### config.mk
export PLATFORM = ihp-sg13g2
export DESIGN_NAME = uart_boot_loader
export DESIGN_NICKNAME = d
export VERILOG_FILES = /design/src/rtl/uart_boot_loader.sv
export SDC_FILE = /design/constraint.sdc
export NUM_CORES = 1
export LEC_CHECK = 0
export CORE_MARGIN = 22
export CORE_UTILIZATION = 57
export CTS_BUF_LIST = sg13g2_buf_4
export DETAILED_ROUTE_END_ITERATION = 6
export DONT_BUFFER_PORTS = 1
export PLACE_DENSITY_LB_ADDON = 0.12
export RECOVER_POWER = 100
export SYNTH_ARGS = -nofsm -noshare
export SYNTH_HDL_FRONTEND = slang
export SYNTH_SLANG_ARGS = --single-unit
### constraint.sdc
create_clock -name clk -period 3.4 [get_ports clk]
set_input_delay 1.02 -clock clk [delete_from_list [all_inputs] [get_ports clk]]
set_output_delay 1.02 -clock clk [all_outputs]
set_load 0.005 [all_outputs]
### src/rtl/uart_boot_loader.sv
// Framed UART program loader: SYNC, 16-bit word count, little-endian payload, XOR checksum.
// Writes each word to instruction memory and holds the core in reset until a good load.
module uart_boot_loader #(
  parameter int          ADDR_WIDTH     = 8,
  parameter logic [7:0]  SYNC_BYTE      = 8'hA5,
  parameter int          TIMEOUT_CYCLES = 2_000_000
) (
  input  logic                  clk,
  input  logic                  reset,
  input  logic                  rx_dv,
  input  logic [7:0]            rx_byte,
  output logic                  mem_we,
  output logic [ADDR_WIDTH-1:0] mem_addr,
  output logic [31:0]           mem_din,
  output logic                  cpu_reset,
  output logic                  busy,
  output logic                  done,
  output logic                  error,
  output logic [15:0]           words_loaded
);

  localparam int          TW        = $clog2(TIMEOUT_CYCLES + 1);
  localparam logic [16:0] MAX_WORDS = 17'(1) << ADDR_WIDTH;

  typedef enum logic [2:0] {
    S_IDLE, S_LEN_LO, S_LEN_HI, S_DATA, S_CHECK, S_DONE, S_ERROR
  } state_t;

  state_t        state;
  logic [15:0]   len;
  logic [1:0]    byte_idx;
  logic [23:0]   word_buf;
  logic [7:0]    chk;
  logic [TW-1:0] timer;

  always_ff @(posedge clk or posedge reset) begin
    if (reset) begin
      state        <= S_IDLE;
      len          <= '0;
      byte_idx     <= '0;
      word_buf     <= '0;
      chk          <= '0;
      timer        <= '0;
      mem_we       <= 1'b0;
      mem_addr     <= '0;
      mem_din      <= '0;
      cpu_reset    <= 1'b1;
      busy         <= 1'b0;
      done         <= 1'b0;
      error        <= 1'b0;
      words_loaded <= '0;
    end else begin
      mem_we <= 1'b0;
      if (rx_dv) begin
        // A byte arriving on the expiry cycle wins over the timeout.
        timer <= '0;
        case (state)
          S_IDLE, S_DONE, S_ERROR: begin
            if (rx_byte == SYNC_BYTE) begin
              state        <= S_LEN_LO;
              busy         <= 1'b1;
              done         <= 1'b0;
              error        <= 1'b0;
              cpu_reset    <= 1'b1;
              words_loaded <= '0;
              chk          <= '0;
              byte_idx     <= '0;
              mem_addr     <= '0;
            end
          end
          S_LEN_LO: begin
            len[7:0] <= rx_byte;
            state    <= S_LEN_HI;
          end
          S_LEN_HI: begin
            len[15:8] <= rx_byte;
            if ({rx_byte, len[7:0]} == 16'd0 || {1'b0, rx_byte, len[7:0]} > MAX_WORDS) begin
              state <= S_ERROR;
              busy  <= 1'b0;
              error <= 1'b1;
            end else begin
              state <= S_DATA;
            end
          end
          S_DATA: begin
            chk      <= chk ^ rx_byte;
            byte_idx <= byte_idx + 2'd1;
            case (byte_idx)
              2'd0: word_buf[7:0]   <= rx_byte;
              2'd1: word_buf[15:8]  <= rx_byte;
              2'd2: word_buf[23:16] <= rx_byte;
              default: begin
                mem_we       <= 1'b1;
                mem_din      <= {rx_byte, word_buf};
                mem_addr     <= words_loaded[ADDR_WIDTH-1:0];
                words_loaded <= words_loaded + 16'd1;
                if (words_loaded + 16'd1 == len) state <= S_CHECK;
              end
            endcase
          end
          S_CHECK: begin
            busy <= 1'b0;
            if (rx_byte == chk) begin
              state     <= S_DONE;
              done      <= 1'b1;
              cpu_reset <= 1'b0;
            end else begin
              state <= S_ERROR;
              error <= 1'b1;
            end
          end
          default: state <= S_IDLE;
        endcase
      end else if (busy) begin
        if (timer == TW'(TIMEOUT_CYCLES - 1)) begin
          timer <= '0;
          state <= S_ERROR;
          busy  <= 1'b0;
          error <= 1'b1;
        end else begin
          timer <= timer + TW'(1);
        end
      end
    end
  end

endmodule
# Word-level counts from Yosys, hierarchy flattened
# Index checks and enable logic that the tools add are counted.
[classes] add_sub_neg=3 n_eq_ne=21 muxes=41 n_reduce_logical=22 bitwise=2 order_cmp=1
[op_table] op="$mux W21" n=3
[op_table] op="$mux W16" n=2
[op_table] op="$pmux W16 S2" n=1
[op_table] op="$pmux W8 S2" n=2
[op_table] op="$add A21 B1 Y21 const B" n=1
[op_table] op="$eq A21 B21 Y1 const B" n=1
[op_table] op="$mux W3" n=7
[op_table] op="$reduce_and A3 Y1" n=6
[op_table] op="$add A16 B1 Y16 const B" n=1
[op_table] op="$eq A16 B16 Y1" n=1
[op_table] op="$gt A16 B9 Y1 const B" n=1
[op_table] op="$logic_not A16 Y1" n=1
[op_table] op="$mux W1" n=16
[op_table] op="$mux W8" n=2
[op_table] op="$ne A3 B3 Y1 const B" n=5
[op_table] op="$pmux W3 S5" n=1
[op_table] op="$eq A3 B3 Y1 const B" n=3
[op_table] op="$eq A8 B8 Y1" n=1
[op_table] op="$eq A8 B8 Y1 const B" n=1
[op_table] op="$reduce_and A4 Y1" n=2
[op_table] op="$reduce_bool A2 Y1" n=4
[op_table] op="$xor A8 B8 Y8" n=1
[op_table] op="$eq A3 B2 Y1 const B" n=2
[op_table] op="$ne A2 B2 Y1 const B" n=3
[op_table] op="other kinds (17)" n=22
[word_totals] input_bits=11 reg_bits=135

# Longest topological paths before layout
# Gate-level depths: netlist of the first run.
[logic_depth] depth_word=6 mapped_depth=10 depth_no_buf=7

# Least setup slack after synthesis of the first run
# No wires, ideal clock.
[synth_timing] path_kind="in2reg" start="input port rx_byte[1]" end="register words_loaded[8]" cell_stages=9 t_arrival_ns=2.049 n_path_buf=3 path_slack_ns=1.227 t_required_ns=3.276 cell_sequence="buf_2 or4_1 o21ai_1 and3_1 o21ai_1 buf_4 buf_4 o21ai_1 o21ai_1"
[synth_between] elab_chain_len=3
[synth_rtl] element="start: declaration" line="11" text="input logic [7:0] rx_byte,"
[synth_rtl] element="$eq A8 B8 Y1" line="59" text="if (rx_byte == SYNC_BYTE) begin"
[synth_rtl] element="$ne A2 B2 Y1 (no source line)"
[synth_rtl] element="$reduce_and A4 Y1 (no source line)"
[synth_rtl] element="end signal: assignment" line="96" text="words_loaded <= words_loaded + 16'd1;"
[synth_rtl] element="end: declaration" line="19" text="output logic [15:0] words_loaded"
# Every way passes these cells.
# A chain may end at the register's enable or synchronous reset.

# Final worst setup path of the first run
[layout_timing] start="input port rx_byte[1]" end="register words_loaded[15]"
# The elaborated chain is that of the path after synthesis.

==> results of run 1 <==
==> synthesized netlist by cell type <==
cell type | number | area share
dfrbpq_1 | 135 | 0.55
and2_1 | 13 | 0.0097
nor4_1 | 7 | 0.0063
nor2b_2 | 1 | 0.0010
or4_1 | 5 | 0.0060
a22oi_1 | 12 | 0.011
nand2_1 | 48 | 0.029
buf_1 | 24 | 0.014
and4_1 | 8 | 0.0096
a21o_1 | 8 | 0.0084
a21oi_2 | 1 | 0.0012
nand2_2 | 1 | 0.00090
or3_1 | 1 | 0.0010
buf_4 | 4 | 0.0048
xnor2_1 | 24 | 0.029
and3_1 | 9 | 0.0094
nand3b_1 | 5 | 0.0052
nor2b_1 | 7 | 0.0052
a21oi_1 | 16 | 0.012
nand3_1 | 20 | 0.015
nand2b_1 | 8 | 0.0060
nor3_1 | 5 | 0.0037
nor2_2 | 1 | 0.00090
buf_8 | 10 | 0.019
inv_2 | 2 | 0.0012
inv_1 | 25 | 0.011
buf_2 | 16 | 0.012
o21ai_1 | 69 | 0.052
nand4_1 | 14 | 0.013
nor2_1 | 43 | 0.026
mux2_1 | 74 | 0.11
xor2_1 | 14 | 0.017
a221oi_1 | 1 | 0.0012
or2_1 | 3 | 0.0022
==> path summary, 6_finish.rpt <==
kind / endpoint / start / slack (ns)
max in group asynchronous: mem_we / reset / 1.71
hold reg to reg: len[8] / len[8] / 0.31
setup / recovery: words_loaded[15] / rx_byte[1] / 1.35
min in group asynchronous: mem_din[18] / reset / 0.93
setup reg to reg: state[2] / words_loaded[3] / 1.52
hold / removal: len[8] / len[8] / 0.31
==> sequential cells by signal, indices dropped and copies added (netlist names), 2 cells and up <==
name          cells
len              16
chk               8
words_loaded     16
byte_idx          2
mem_din          32
state             3
timer            21
word_buf         24
mem_addr          8
==> metrics by stage <==
step,cell area (sq um),setup slack (ns),util
detailed placement,11900,1.00,0.568
CTS,12600,1.38,0.604
floorplan,12100,0.993,-
global route,12600,1.28,0.604
global placement,11900,1.06,0.568
finish,12600,1.35,0.604
==> cells by family (layout without fill, tap and decap cells) <==
logic type / Yosys count / count (layout) / share of synthesized area
and+or+nand+nor: 199 / 199 / 0.149
DFF: 135 / 135 / 0.546
AOI/OAI and AO/OA: 107 / 107 / 0.0852
buffers and inverters: 81 / 134 / 0.0631
muxes: 74 / 74 / 0.111
xor gates and xnor gates: 38 / 38 / 0.0455
==> layout make-up <==
cell class	instances	area [sq um]
Sequential cell	135	6610
Clock buffer	49	711
Fill cell	1037	8280
Inverter	27	149
Timing Repair Buffer	51	370
Multi-Input combinational cell	418	4730
Clock inverter	7	38.1
==> critical path, stage by stage <==
cell     delay [ns]
or4_1          0.21
o21ai_1        0.24
and3_1         0.25
o21ai_1        0.19
buf_1          0.20
o21ai_1        0.13
o21ai_1        0.06
==> per-layer routing <==
metal   up-vias  track usage  routed length, microns
Metal1     2383            -                       -
Metal2     2144        0.187                   10700
Metal3       56        0.127                    9450
Metal4        0            0                     274
Metal5        -            0                       0
==> report_power, final <==
part | internal (W) | switching [W]
Combinational | 0.000329 | 0.000323
Sequential | 0.00260 | 0.000174
Clock | 0.000531 | 0.000422
Total | 0.00346 | 0.000919
==> reports/metrics.cfg, run 1 <==
[run_status]
status = complete, but fails checks
violations = max-fanout violations

[sta]
finalSetupViolCount = 0
skew_ns = 0.0140
layout_min_cycle_time_ns = 2.05
rsz0062_at_grt = false
fanout_violations = 1
tns_ns = 0
worstMarginPinSlew_ns = 0.299
whs_ns = 0.307
maxSlewViolCount = 0
hold_viol_final = 0
slew_headroom = 0.881
fin_crit_sh = 0.603
fmax_mhz = 488

[global_routing]
grt_pass1_wl_microns = 32100
grt_max_degree = 28
overflow = 0
antenna_found_initial = 0
track_usage = 0.0768
grt_pass1_vias = 4757

[clock_tree]
clk_pin_slew_ns = 0.04
postCtsSetupBuffers = 0
cts_made_buffers = 49
cts_max_level = 5
clock_path_buffers = 3
cts_root_buffer = buf_4
clk_latency_ns = 0.38
cts_tree = done
cts_resized = 0
clkSinkCount = 135
cts-hold-fix-buffers = 0

[routing]
vias = 4583
via_per_inst = 6.67
drc = 0
wl_microns = 20400
drt_iter0_markers = 218
drt-pass1-iter-count = 4
ant_nets = 0
routedWlPerCell_microns = 29.7

[floorplan]
design.die.area_sq_um = 36000
initial_core_util = 0.580
rows = 38
dieHeight_microns = 190
taps = 0
die_w_microns = 190
core_sq_um = 20900
io_pins = 72

[synthesis]
yosys_warnings = 1
avgSynthCellArea_sq_um = 19.1
synth_cell_type_count = 34
synth_nets = 645
synth-seq-cells = 135
synthCells = 634
synth_area_sq_um = 12100
synth-seq-area-share = 0.546

[finish]
syn_to_final_growth_pct = 4.13
n_antenna_cell = 0
final-instance-count-excl-fill = 687
final_nets = 693
mostFrequentLayoutCells = 135 x dfrbpq_1, 74 x mux2_1, 69 x o21ai_1, 51 x buf_1, 49 x buf_4
drive_gt1_frac = 0.0771
final_common_cell = dfrbpq_1

[worst_hold_path]
min_path_type = reg -> reg
whs_path_depth = 2

[pwr]
irDropWorstVdd_mv = 3.61
cellPowerDensity_nw_per_um2 = 347
finalPower_w = 0.00438
leakage_nw = 585

[placed_design]
portBuffers = 0
dp_hpwl_microns = 14700
gp_congestion = 0.528
dp.cells = 631

[setup_path]
critPathCaptureType = flop
worst_ep_arrival_time_ns = 2.30
required_ns = 3.65
r2r_cells = 7
path_class = in -> reg
path_max_fanout = 10
start_kind = input pin

[run]
maxCapViolations = 0

Power figures use the tool's default switching activity.
==> run 2, diff against run 1 <==
--- a/config.mk
+++ b/config.mk
@@ -6,7 +6,7 @@
 export NUM_CORES = 1
 export LEC_CHECK = 0
 export CORE_MARGIN = 22
-export CORE_UTILIZATION = 57
+export CORE_UTILIZATION = 63
 export CTS_BUF_LIST = sg13g2_buf_4
 export DETAILED_ROUTE_END_ITERATION = 6
 export DONT_BUFFER_PORTS = 1
==> constraint.sdc (replaced) <==
create_clock -name clk -period 1.99 [get_ports clk]
set_input_delay 0.597 -clock clk [delete_from_list [all_inputs] [get_ports clk]]
set_output_delay 0.597 -clock clk [all_outputs]
set_load 0.005 [all_outputs]
==> reports/metrics.cfg, run 2 (synthesis results as in run 1) <==
[clock_tree]
cts_tree = done
cts-hold-fix-buffers = 0
clkSinkCount = 135
cts_made_buffers = 49
clk_pin_slew_ns = 0.04
cts_resized = 0
cts_max_level = 5
clock_path_buffers = 3
clk_latency_ns = 0.38
postCtsSetupBuffers = 0
cts_root_buffer = buf_4

[finish]
largest_reg_flops = 32
syn_to_final_growth_pct = 4.91
final_common_cell = dfrbpq_1
fillers = 844
reg.largest.list = mem_din: 32 flops, word_buf: 24 flops, timer: 21 flops
n_antenna_cell = 0
drive_gt1_frac = 0.0788
mostFrequentLayoutCells = 135 x dfrbpq_1, 74 x mux2_1, 69 x o21ai_1, 59 x buf_1, 49 x buf_4
final_nets = 704
final-instance-count-excl-fill = 698
regMostFlops = mem_din

[setup_path]
path_max_fanout = 8
path_class = reg -> reg
critPathCaptureType = flop
start_kind = flop
rrSetupSlack_ns = 0.24
crit_path_cell_trace = nor2b_1 -> nand2_1 -> nor2_1 -> nand2_2 -> inv_1 -> buf_8 -> buf_1 -> mux2_1
path_buf_inv = 3
cpPeakStageDelay_ns = 0.25
slowest_stage = dfrbpq_1
cp_top_family = simple AND/OR/NAND/NOR gates
required_ns = 2.25
worst_ep_arrival_time_ns = 2.01

[sta]
fin_crit_sh = 0.880
layout_min_cycle_time_ns = 1.75
hold_viol_final = 0
fanout_violations = 1
whs_ns = 0.271
slew_headroom = 0.851
worstMarginPinSlew_ns = 0.373
fmax_mhz = 571
tns_ns = 0
maxSlewViolCount = 0
rsz0062_at_grt = false
skew_ns = 0.0173
worst_slack_ns = 0.240
finalSetupViolCount = 0

[routing]
wl_microns = 21300
drc = 0
drt-pass1-iter-count = 4
drt_iter0_markers = 302
routedWlPerCell_microns = 30.5
vias = 4751
via_per_inst = 6.81
ant_nets = 0

[floorplan]
io_pins = 72
initial_core_util = 0.644
design.die.area_sq_um = 33400
taps = 0
core_sq_um = 18800
rows = 36
die_w_microns = 183
dieHeight_microns = 183

[global_routing]
grt_max_degree = 28
grt_pass1_vias = 4895
grt_pass1_wl_microns = 33400
track_usage = 0.0858
antenna_found_initial = 0
overflow = 0

[run]
maxCapViolations = 0

[placed_design]
dp_hpwl_microns = 15300
gp_congestion = 0.523
dp.cells = 642
portBuffers = 0
place_ws_ns = 0.0835

[pwr]
irDropWorstVdd_mv = 12.5
leakage_nw = 457
finalPower_w = 0.00751
cellPowerDensity_nw_per_um2 = 591

[run_status]
status = complete, but fails checks
violations = max-fanout violations

[worst_hold_path]
min_path_type = in -> reg

run 2: cell types whose count changed in the layout (fill, tap and decap cells not counted):
cell | before | now
nor2_2 | 0 | 1
nor2b_2 | 1 | 0
buf_2 | 0 | 2
nor2_1 | 44 | 43
nor2b_1 | 7 | 8
buf_8 | 0 | 1
a21oi_2 | 1 | 0
buf_1 | 51 | 59
a21oi_1 | 16 | 17
run 2: cell type report:
cell class,instances,area [sq um],share of cell area
Inverter,27,149,0.0117
Multi-Input combinational cell,418,4730,0.372
Clock inverter,7,38.1,0.00300
Timing Repair Buffer,62,470,0.0370
Sequential cell,135,6610,0.520
Clock buffer,49,711,0.0560
run 2: power breakdown:
group          switching, W  internal (W)
logic              0.000571      0.000568
clock network      0.000732      0.000907
registers          0.000298       0.00443
run 2: worst register-to-register path, stage by stage, from the launching register on:
cell	delay, ns
dfrbpq_1	0.25
nor2b_1	0.22
nand2_1	0.15
nor2_1	0.21
nand2_2	0.09
inv_1	0.18
buf_8	0.15
buf_1	0.18
mux2_1	0.20
run 2: worst paths after layout:
check / depth (start not counted) / startpoint / end
setup / recovery: 8 / state[1] / mem_din[3]
hold / removal: 1 / rx_dv / timer[2]
setup reg to reg: 8 / state[1] / mem_din[3]
hold reg to reg: 2 / mem_din[24] / mem_din[24]
max in group asynchronous: 3 / reset / words_loaded[11]
min in group asynchronous: 1 / reset / mem_din[21]
run 2: per-stage QoR:
step / util / cell area (sq um)
floorplan: - / 12100
global placement: 0.637 / 12000
detailed placement: 0.637 / 12000
CTS: 0.677 / 12700
global route: 0.676 / 12700
finish: 0.676 / 12700
run 2: per-layer routing:
metal	wire, microns	share of wire	vias to the layer above	track usage
Metal1	-	-	2413	-
Metal2	11400	0.53	2238	0.219
Metal3	9380	0.44	100	0.134
Metal4	565	0.027	0	0.000135
Metal5	0	0	-	0
